===== config.mk =====
export PLATFORM = ihp-sg13g2
export DESIGN_NAME = mmio_bus_controller
export DESIGN_NICKNAME = d
export VERILOG_FILES = /design/src/rtl/mmio_bus_controller.sv
export SDC_FILE = /design/constraint.sdc
export NUM_CORES = 1
export LEC_CHECK = 0
export ABC_AREA = 1
export BUFFER_PORTS_ARGS = -buffer_cell sg13g2_buf_2
export CAP_MARGIN = 20
export CORE_ASPECT_RATIO = 1.25
export CORE_MARGIN = 20
export CORE_UTILIZATION = 47
export CTS_CLUSTER_SIZE = 5
export DETAILED_ROUTE_END_ITERATION = 8
export PLACE_DENSITY_LB_ADDON = 0.3
export SYNTH_ARGS = -nofsm -noshare
export SYNTH_HDL_FRONTEND = slang
export SYNTH_SLANG_ARGS = --single-unit

===== constraint.sdc =====
create_clock -name clk -period 2.8 [get_ports clk]
set_clock_uncertainty 0.05 [all_clocks]
set_input_delay 0.7 -clock clk [delete_from_list [all_inputs] [get_ports clk]]
set_output_delay 0.7 -clock clk [all_outputs]
set_load 0.02 [all_outputs]

===== src/rtl/mmio_bus_controller.sv =====
// CPU data-side bus controller: zero-wait RAM path plus a stalling
// request/ready IO path with timeout, unmapped detection and sticky status.
module mmio_bus_controller #(
  parameter int NUM_CH  = 4,
  parameter int DATA_W  = 32,
  parameter int TIMEOUT = 15
) (
  input  logic                     clk,
  input  logic                     rst,
  input  logic [31:0]              cpu_addr,
  input  logic                     cpu_rd,
  input  logic                     cpu_wr,
  input  logic [31:0]              cpu_wdata,
  output logic [31:0]              cpu_rdata,
  output logic                     cpu_stall,
  output logic [31:0]              mem_addr,
  output logic                     mem_we,
  output logic [31:0]              mem_wdata,
  input  logic [31:0]              mem_rdata,
  output logic [NUM_CH-1:0]        io_sel,
  output logic                     io_we,
  output logic [1:0]               io_addr,
  output logic [DATA_W-1:0]        io_wdata,
  input  logic [NUM_CH*DATA_W-1:0] io_rdata,
  input  logic [NUM_CH-1:0]        io_ready,
  output logic                     err_irq
);

  typedef enum logic [1:0] {IDLE, REQ, DONE} state_t;

  state_t              state, state_nx;
  logic                is_io, is_status, mapped, io_req;
  logic                ready_hit, timed_out;
  logic [5:0]          ch;
  logic [NUM_CH-1:0]   sel_dec;
  logic [DATA_W-1:0]   slice;
  logic [7:0]          timer;
  logic [31:0]         rdata_q;
  logic                to_err, um_err;
  logic                unused_ok;

  assign is_io     = cpu_addr[31:10] == 22'h3FFFFF;
  assign ch        = cpu_addr[9:4];
  assign is_status = is_io && (cpu_addr[9:2] == 8'hFF);
  assign mapped    = int'(ch) < NUM_CH;
  assign io_req    = is_io && (cpu_rd || cpu_wr);
  assign timed_out = timer == 8'(TIMEOUT - 1);
  assign unused_ok = ^{cpu_addr[1:0], cpu_wdata};

  assign mem_addr  = cpu_addr;
  assign mem_wdata = cpu_wdata;
  assign err_irq   = to_err | um_err;

  // io_sel is one-hot while in REQ, so it steers ready and read data
  always_comb begin
    sel_dec   = '0;
    slice     = '0;
    ready_hit = 1'b0;
    for (int k = 0; k < NUM_CH; k++) begin
      sel_dec[k] = ch == 6'(k);
      if (io_sel[k]) begin
        slice     = slice | io_rdata[k*DATA_W +: DATA_W];
        ready_hit = ready_hit | io_ready[k];
      end
    end
  end

  always_ff @(posedge clk or posedge rst) begin
    if (rst) state <= IDLE;
    else     state <= state_nx;
  end

  always_comb begin
    state_nx = state;
    unique case (state)
      IDLE: if (io_req)
              state_nx = (mapped && !is_status) ? REQ : DONE;
      REQ:  if (ready_hit || timed_out)
              state_nx = DONE;
      DONE: state_nx = IDLE;
      default: state_nx = IDLE;
    endcase
  end

  always_comb begin
    cpu_stall = io_req && (state != DONE);
    mem_we    = cpu_wr && !is_io;
    cpu_rdata = is_io ? rdata_q : mem_rdata;
  end

  always_ff @(posedge clk or posedge rst) begin
    if (rst) begin
      io_sel   <= '0;
      io_we    <= 1'b0;
      io_addr  <= 2'd0;
      io_wdata <= '0;
      rdata_q  <= 32'd0;
      timer    <= 8'd0;
      to_err   <= 1'b0;
      um_err   <= 1'b0;
    end else begin
      unique case (state)
        IDLE: begin
          timer <= 8'd0;
          if (io_req) begin
            if (is_status) begin
              if (cpu_wr) begin
                to_err  <= 1'b0;
                um_err  <= 1'b0;
                rdata_q <= 32'd0;
              end else begin
                rdata_q <= {30'd0, um_err, to_err};
              end
            end else if (mapped) begin
              io_sel   <= sel_dec;
              io_we    <= cpu_wr;
              io_addr  <= cpu_addr[3:2];
              io_wdata <= cpu_wdata[DATA_W-1:0];
            end else begin
              um_err  <= 1'b1;
              rdata_q <= 32'd0;
            end
          end
        end
        REQ: begin
          timer <= timer + 8'd1;
          if (ready_hit) begin
            rdata_q <= 32'(slice);
            io_sel  <= '0;
            io_we   <= 1'b0;
          end else if (timed_out) begin
            to_err  <= 1'b1;
            rdata_q <= 32'd0;
            io_sel  <= '0;
            io_we   <= 1'b0;
          end
        end
        DONE: begin
          io_sel <= '0;
          io_we  <= 1'b0;
        end
        default: ;
      endcase
    end
  end

endmodule

==> results of run 1 <==
[Yosys cell counts, types with 5 or more instances]
| library cell | number | area, µm² |
|---|---|---|
| sg13g2_buf_1 | 74 | 537 |
| sg13g2_o21ai_1 | 96 | 871 |
| sg13g2_buf_4 | 7 | 102 |
| sg13g2_a21oi_1 | 44 | 399 |
| sg13g2_nor2_1 | 24 | 174 |
| sg13g2_buf_2 | 9 | 81.6 |
| sg13g2_dfrbpq_1 | 83 | 4070 |
| sg13g2_nor4_1 | 5 | 54.4 |
| sg13g2_inv_1 | 107 | 582 |
| sg13g2_nand3_1 | 13 | 118 |
| sg13g2_mux2_1 | 32 | 581 |
| sg13g2_nand2_1 | 168 | 1220 |
| sg13g2_nand2_2 | 51 | 555 |
| sg13g2_nor2_2 | 5 | 54.4 |
| sg13g2_nand2b_1 | 6 | 54.4 |
| sg13g2_nand2b_2 | 16 | 232 |
[how the worst max path moves through the flow]
stage / start / to / depth (start not counted)
after global placement: cpu_addr[27] / cpu_rdata[31] / 9
after global routing: cpu_addr[18] / cpu_rdata[22] / 9
after detailed placement: cpu_addr[27] / cpu_rdata[22] / 9
final: cpu_addr[27] / cpu_rdata[22] / 9
after CTS: cpu_addr[27] / cpu_rdata[22] / 9
after floorplan: rst / io_addr[0]$_DFFE_PP0P_ / 1
[registers in the layout, indices dropped and copies added (netlist names)]
name / cells
rdata_q: 32
io_sel: 4
io_addr: 2
timer: 8
io_wdata: 32
state: 2
um_err: 1
io_we: 1
to_err: 1
[tightest hold or removal path: cells and delay by family, from the launching register on]
family	cells	cell delay, ns
compound gates	1	0.04
flops	1	0.18
simple gates	1	0.03
[metrics by stage]
| step | instance area, µm² | std cells | hold slack (ns) | worst slack, ns |
|---|---|---|---|---|
| 6_report | 13700 | 1120 | 0.235 | 0.275 |
| 5_1_grt | 13700 | 1120 | 0.251 | 0.130 |
| 4_1_cts | 13700 | 1120 | 0.234 | 0.248 |
| 3_5_place_dp | 12900 | 1090 | 0.227 | 0.249 |
| 3_3_place_gp | 12900 | 1090 | 0.228 | 0.275 |
| 2_1_floorplan | 10100 | 765 | 0.212 | 0.404 |
[layout make-up]
| cell class | instances | area (µm²) |
|---|---|---|
| multi-input cells | 477 | 4510 |
| clock inverters | 13 | 70.8 |
| flip-flops and latches | 83 | 4070 |
| fillers | 1096 | 7080 |
| inverters | 108 | 590 |
| clock buffers | 17 | 749 |
| repair buffers | 422 | 3740 |
[power by group through the flow]
stage | clock network (mW) | registers [mW] | logic, mW
after floorplan | 0 | 1.62 | 0.107
after global placement | 0 | 1.62 | 0.262
after detailed placement | 0 | 1.62 | 0.266
after CTS | 1.27 | 1.60 | 0.267
after global routing | 1.31 | 1.60 | 0.286
final | 1.25 | 1.60 | 0.267
[logic make-up after synthesis]
family	after synthesis	synth area share (%)
buffers and inverters	205	15.2
XOR/XNOR	1	0.143
AND/OR/NAND/NOR	302	25.9
flip-flops	83	40.2
multiplexers	32	5.74
AO/OA/AOI/OAI	142	12.8
[per-layer routing]
metal / global-route usage [%] / vias up / part of all wire, %
Metal2: 26.2 / 2491 / 51
Metal4: 0.115 / 0 / 2.1
Metal3: 17.7 / 99 / 47
Metal5: 0 / - / 0
Metal1: - / 3097 / -
==> load_flow_metrics.sql, run 1 <==
INSERT INTO impl_metrics (metric_group, metric, value, unit) VALUES
('outcome', 'result_of_the_run', 'finished, violations left', ''),
('outcome', 'failed_checks', 'max-fanout violations', ''),
('run', 'cap_violations', '0', ''),
('power_and_ir_drop', 'p_leak', '537', 'nW'),
('power_and_ir_drop', 'post-layout-total-power', '3.12', 'mW'),
('yosys', 'synth_cell_type_count', '29', ''),
('power_and_ir_drop', 'power.ir.vdd_worst', '7.78', 'mV'),
('finish', 'area_growth', '35.7', '%'),
('place', 'dp_hpwl', '25000', 'µm'),
('timing', 'setup_viol_count_final', '0', ''),
('worst_setup_path', 'critPathMaxFanout', '8', ''),
('routing', 'metal4_length', '603', 'µm'),
('finish', 'drive_above_1_share', '41.5', '%'),
('timing', 'number_of_hold_violations_in_the_final_report', '0', ''),
('timing', 'max_slew.worst_pin.slew', '0.300', 'ns'),
('yosys', 'netlist_area', '10100', 'µm²'),
('yosys', 'synth_fp_nets', '997', ''),
('worst_setup_path', 'crit_family', 'simple AND/OR/NAND/NOR gates', ''),
('routing', 'drtIter0Drc', '197', ''),
('worst_hold_path', 'worstHoldEndpoint', 'um_err$_DFFE_PP0P_', ''),
('worst_setup_path', 'timing.critical_path.slowest_cell_delay', '0.25', 'ns'),
('worst_hold_path', 'worstHoldStart', 'um_err$_DFFE_PP0P_', ''),
('timing', 'fanout_violations', '1', ''),
('clocking', 'number_of_clock_sinks', '83', ''),
('worst_setup_path', 'worstSetupStartpointType', 'input pin', ''),
('worst_setup_path', 'worst_ep_required_time', '2.05', 'ns'),
('worst_hold_path', 'holdCritPathClass', 'reg2reg', ''),
('power_and_ir_drop', 'share_comb_of_total_power', '8.6', '%'),
('routing', 'route.antenna.remaining_nets', '0', ''),
('finish', 'layout.cells.most_common_list', 'sg13g2_buf_2 (369), sg13g2_nand2_1 (168), sg13g2_inv_1 (120)', ''),
('clocking', 'numCtsBuffers', '17', ''),
('yosys', 'seq_area_frac_synth', '40.2', '%'),
('clocking', 'number_of_buffers_inserted_by_hold_repair_at_cts', '0', ''),
('timing', 'rsz0062_at_grt', 'no', ''),
('yosys', 'number_of_storage_elements_in_the_synthesis_netlist', '83', ''),
('clocking', 'cts_root_buf', 'sg13g2_buf_8', ''),
('global_routing', 'global_route.usage.total', '10.8', '%'),
('worst_setup_path', 'r2r_cells', '10', ''),
('floorplan', 'ios', '370', ''),
('worst_setup_path', 'worst-r2r-setup-slack', '1.26', 'ns'),
('global_routing', 'grt_overflow_total', '0', ''),
('power_and_ir_drop', 'p_seq_share', '51.3', '%'),
('timing', 'min_period_over_period', '90.2', '%'),
('worst_setup_path', 'cp_data_arrival_time', '1.78', 'ns'),
('power_and_ir_drop', 'clock_power_share', '40.1', '%'),
('clocking', 'ctsResizeCount', '0', ''),
('clocking', 'max-clock-path-buffers', '2', ''),
('routing', 'drtPass1Iterations', '4', ''),
('power_and_ir_drop', 'internal_power', '2.61', 'mW'),
('global_routing', 'via_count_of_the_first_global_routing_pass', '5750', ''),
('routing', 'route.detailed.vias_per_inst', '5.08', ''),
('routing', 'wl', '29000', 'µm'),
('worst_setup_path', 'timing.critical_path.slowest_stage_cell', 'sg13g2_nand2_1', ''),
('place', 'port-buffer-count', '365', ''),
('yosys', 'synth_flop_cell', 'sg13g2_dfrbpq_1', ''),
('global_routing', 'grt_antenna_before_repair', '0', ''),
('finish', 'antenna_cells_inserted', '0', ''),
('timing', 'totalNegativeSetupSlack', '0', 'ns'),
('worst_setup_path', 'criticalPathCategory', 'in2out', ''),
('timing', 'fin_crit', '2.53', 'ns'),
('power_and_ir_drop', 'switch_share', '16.5', '%'),
('power_and_ir_drop', 'power.density_cell_area', '227', 'nW/µm²'),
('timing', 'slew_headroom', '88.0', '%'),
('routing', 'dr_drc_count', '0', ''),
('yosys', 'synth.yosys.warnings', '1', ''),
('worst_setup_path', 'worstSetupEndpointType', 'primary output', ''),
('global_routing', 'maximum_number_of_pins_on_one_net_before_global_route_repair', '17', ''),
('floorplan', 'die-width', '171', 'µm'),
('clocking', 'cts.reportedPaths.clkPinSlew', '0.03', 'ns'),
('worst_hold_path', 'whs_path_depth', '2', ''),
('floorplan', 'floorplan.tapcells', '0', '');
No activity file was read; power rests on OpenSTA's default activity.
==> run 2, diff against run 1 <==
--- a/config.mk
+++ b/config.mk
@@ -5,12 +5,12 @@
 export SDC_FILE = /design/constraint.sdc
 export NUM_CORES = 1
 export LEC_CHECK = 0
-export ABC_AREA = 1
+export ABC_AREA = 0
 export BUFFER_PORTS_ARGS = -buffer_cell sg13g2_buf_2
 export CAP_MARGIN = 20
 export CORE_ASPECT_RATIO = 1.25
 export CORE_MARGIN = 20
-export CORE_UTILIZATION = 47
+export CORE_UTILIZATION = 44
 export CTS_CLUSTER_SIZE = 5
 export DETAILED_ROUTE_END_ITERATION = 8
 export PLACE_DENSITY_LB_ADDON = 0.3
==> run 2 against run 1 <==
  * The run still ends with max-fanout violations unresolved
  * Maximum frequency is 4.0% lower
  * Synthesized cell count down 36%
  * Sequential share of layout area grew 3.5 points
  * Die area is 6.7% lower
  * Core utilization shrank 1.1 points
  * Clock power is essentially flat
  * Highest routed layer unchanged
==> load_flow_metrics.sql, run 2 <==
INSERT INTO impl_metrics (metric_group, metric, value, unit) VALUES
('outcome', 'failed_checks', 'max-fanout violations', ''),
('finish', 'reg.largest.list', 'io_wdata x32, rdata_q x32, timer x8', ''),
('worst_hold_path', 'worstHoldStart', 'to_err$_DFFE_PP0P_', ''),
('floorplan', 'initial_utilization', '45.8', '%'),
('worst_setup_path', 'r2r_cells', '9', ''),
('yosys', 'synth_flop_cell', 'sg13g2_dfrbpq_1', ''),
('worst_hold_path', 'worstHoldEndpoint', 'to_err$_DFFE_PP0P_', ''),
('worst_setup_path', 'worst-r2r-setup-slack', '1.10', 'ns'),
('floorplan', 'die-area', '32600', 'µm²'),
('clocking', 'number_of_buffers_inserted_by_hold_repair_at_cts', '0', ''),
('clocking', 'skew_pair_late_insertion_delay', '0.29', 'ns'),
('finish', 'antenna_cells_inserted', '0', ''),
('place', 'dp_hpwl', '24300', 'µm'),
('yosys', 'synth.yosys.warnings', '1', ''),
('clocking', 'number_of_clock_sinks', '83', ''),
('yosys', 'number_of_storage_elements_in_the_synthesis_netlist', '83', ''),
('run', 'cap_violations', '0', ''),
('yosys', 'synth_cell_type_count', '27', ''),
('yosys', 'post-synth-top-count-cell', 'sg13g2_buf_1', ''),
('worst_setup_path', 'worstReg2RegStart', 'io_sel[0]$_DFFE_PP0P_', ''),
('global_routing', 'maximum_number_of_pins_on_one_net_before_global_route_repair', '17', ''),
('global_routing', 'first_pass_grt_wire_length', '39300', 'µm'),
('worst_setup_path', 'timing.critical_path.from', 'cpu_addr[18]', ''),
('timing', 'number_of_hold_violations_in_the_final_report', '0', ''),
('floorplan', 'floorplan.tapcells', '0', ''),
('finish', 'final_common_cell', 'sg13g2_buf_2', ''),
('clocking', 'postCtsSetupRepairBufs', '0', ''),
('global_routing', 'global_route.usage.total', '10.8', '%'),
('routing', 'route.antenna.remaining_nets', '0', ''),
('global_routing', 'grt_antenna_before_repair', '0', ''),
('routing', 'dr_drc_count', '0', ''),
('finish', 'drive_above_1_share', '46.9', '%'),
('yosys', 'synth_fp_nets', '719', ''),
('routing', 'drtPass1Iterations', '4', ''),
('finish', 'fin_nets', '1059', ''),
('yosys', 'seq_area_frac_synth', '46.9', '%'),
('timing', 'slew_headroom', '86.5', '%'),
('outcome', 'result_of_the_run', 'finished, violations left', ''),
('timing', 'fin_hold_ws', '0.242', 'ns'),
('worst_setup_path', 'criticalPathCategory', 'in2out', ''),
('timing', 'fanout_violations', '1', ''),
('timing', 'rsz0062_at_grt', 'no', ''),
('power_and_ir_drop', 'power.density_cell_area', '252', 'nW/µm²'),
('place', 'finalWeightedCongestion', '0.665', ''),
('routing', 'route.detailed.wl_per_inst', '32.8', 'µm'),
('clocking', 'max-clock-path-buffers', '2', ''),
('clocking', 'tritoncts_clock_tree', 'done', ''),
('worst_setup_path', 'cp_data_arrival_time', '1.88', 'ns'),
('clocking', 'numCtsBuffers', '17', ''),
('power_and_ir_drop', 'power.ir.vdd_worst', '4.58', 'mV'),
('yosys', 'synthDominantAreaCellType', 'sg13g2_dfrbpq_1', ''),
('routing', 'wl', '27500', 'µm'),
('global_routing', 'grt_overflow_total', '0', ''),
('timing', 'max_slew.worst_pin.slew', '0.340', 'ns'),
('floorplan', 'std_cell_rows', '40', ''),
('floorplan', 'die-width', '166', 'µm'),
('worst_setup_path', 'worstSetupStartpointType', 'input pin', ''),
('routing', 'drtIter0Drc', '240', ''),
('place', 'port-buffer-count', '365', ''),
('routing', 'wl_metal3', '13000', 'µm'),
('floorplan', 'coreArea', '18900', 'µm²'),
('worst_setup_path', 'worst_ep_required_time', '2.05', 'ns'),
('timing', 'timing.fmax', '380', 'MHz'),
('timing', 'setup_viol_count_final', '0', ''),
('yosys', 'synth_top_area_share', '46.9', '%'),
('clocking', 'cts_root_buf', 'sg13g2_buf_8', ''),
('worst_hold_path', 'holdCritPathClass', 'reg2reg', ''),
('yosys', 'post_synth.cell_area_avg', '17.8', 'µm²'),
('finish', 'layout.cells.most_common_list', 'sg13g2_buf_2 (369), sg13g2_dfrbpq_1 (83), sg13g2_a22oi_1 (69)', ''),
('yosys', 'netlist_area', '8670', 'µm²'),
('worst_setup_path', 'worstSetupEndpointType', 'primary output', ''),
('yosys', 'post_synth_main_area_contributors', 'sg13g2_dfrbpq_1 (47%), sg13g2_mux2_1 (14%), sg13g2_a22oi_1 (8.6%)', ''),
('floorplan', 'die_h', '197', 'µm'),
('yosys', 'synth.top_cells.by_count', 'sg13g2_buf_1 (87), sg13g2_dfrbpq_1 (83), sg13g2_a22oi_1 (69)', ''),
('worst_setup_path', 'crit-reg2reg-capture', 'rdata_q[4]$_DFFE_PP0P_', ''),
('clocking', 'ctsResizeCount', '0', ''),
('power_and_ir_drop', 'p_leak', '515', 'nW'),
('timing', 'fin_crit', '2.63', 'ns'),
('finish', 'area_growth', '41.8', '%'),
('yosys', 'postSynthCellCount', '487', ''),
('worst_setup_path', 'critPathMaxFanout', '8', ''),
('routing', 'metal4_length', '837', 'µm'),
('floorplan', 'ios', '370', ''),
('timing', 'min_period_over_period', '94.0', '%'),
('worst_hold_path', 'whs_path_depth', '2', ''),
('clocking', 'number_of_h_tree_levels', '4', ''),
('timing', 'maxSlewViolCount', '0', ''),
('routing', 'detailed_routing_wirelength_on_metal2', '13700', 'µm'),
('routing', 'routed-via-count', '4921', ''),
('global_routing', 'via_count_of_the_first_global_routing_pass', '5197', ''),
('routing', 'route.detailed.vias_per_inst', '5.87', ''),
('timing', 'totalNegativeSetupSlack', '0', 'ns'),
('clocking', 'cts.reportedPaths.clkPinSlew', '0.03', 'ns');
-- run 2: cell count changes after synthesis, moves of 9 or more --
cell	before	now
sg13g2_o21ai_1	96	13
sg13g2_nand2b_2	16	0
sg13g2_nand3_1	13	4
sg13g2_nand2_2	51	0
sg13g2_a22oi_1	0	69
sg13g2_nand2_1	168	12
sg13g2_inv_1	107	10
sg13g2_nor2_1	24	9
sg13g2_buf_1	74	87
sg13g2_a21oi_1	44	35
sg13g2_mux2_1	32	68
sg13g2_a21o_1	2	40
-- run 2: cells by family after synthesis --
family                 synth area share (%)
AOI/OAI and AO/OA                      19.7
buffers and inverters                  11.6
DFF                                    46.9
muxes                                  14.7
and+or+nand+nor                        7.06
-- run 2: routing by layer --
layer	part of all wire, %	global-route usage [%]	vias up
Metal1	-	-	2480
Metal2	50	26.1	2290
Metal3	47	17.7	151
Metal4	3.0	0.0542	0
Metal5	0	0	-
-- run 2: worst max-delay path by stage --
stage	endpoint	slack, ns
finish	cpu_rdata[4]	0.17
global route	cpu_rdata[5]	0.02
CTS	cpu_rdata[5]	0.14
detailed placement	cpu_rdata[5]	0.14
global placement	cpu_rdata[10]	0.23
floorplan	io_addr[0]$_DFFE_PP0P_	0.40
-- run 2: area by class of cell --
class | instances | area (µm²)
Timing Repair Buffer | 423 | 3750
Clock inverter | 13 | 70.8
Multi-Input combinational cell | 292 | 3590
Inverter | 10 | 54.4
Sequential cell | 83 | 4070
Clock buffer | 17 | 749
Fill cell | 941 | 6650
-- run 2: per-stage QoR --
| stage | area (µm²) | instances | power [mW] | util, % | worst slack, ns |
|---|---|---|---|---|---|
| 2_1_floorplan | 8670 | 487 | 1.71 | - | 0.404 |
| 3_3_place_gp | 11500 | 808 | 1.86 | 60.5 | 0.226 |
| 3_5_place_dp | 11500 | 808 | 1.87 | 60.5 | 0.143 |
| 4_1_cts | 12300 | 838 | 3.11 | 64.9 | 0.140 |
| 5_1_grt | 12300 | 838 | 3.17 | 64.9 | 0.0245 |
| 6_report | 12300 | 838 | 3.09 | 64.9 | 0.168 |
-- run 2: power by group --
group	switching (mW)	internal, mW
logic	0.122	0.128
registers	0.000000202	1.60
clock network	0.374	0.867
total	0.496	2.60
-- run 2: worst max-delay path, cell delays in order --
cell,delay (ns)
sg13g2_buf_2,0.06
sg13g2_nand4_1,0.21
sg13g2_nor2_1,0.19
sg13g2_nand2_1,0.09
sg13g2_buf_4,0.12
sg13g2_buf_1,0.20
sg13g2_mux2_1,0.20
sg13g2_buf_2,0.11
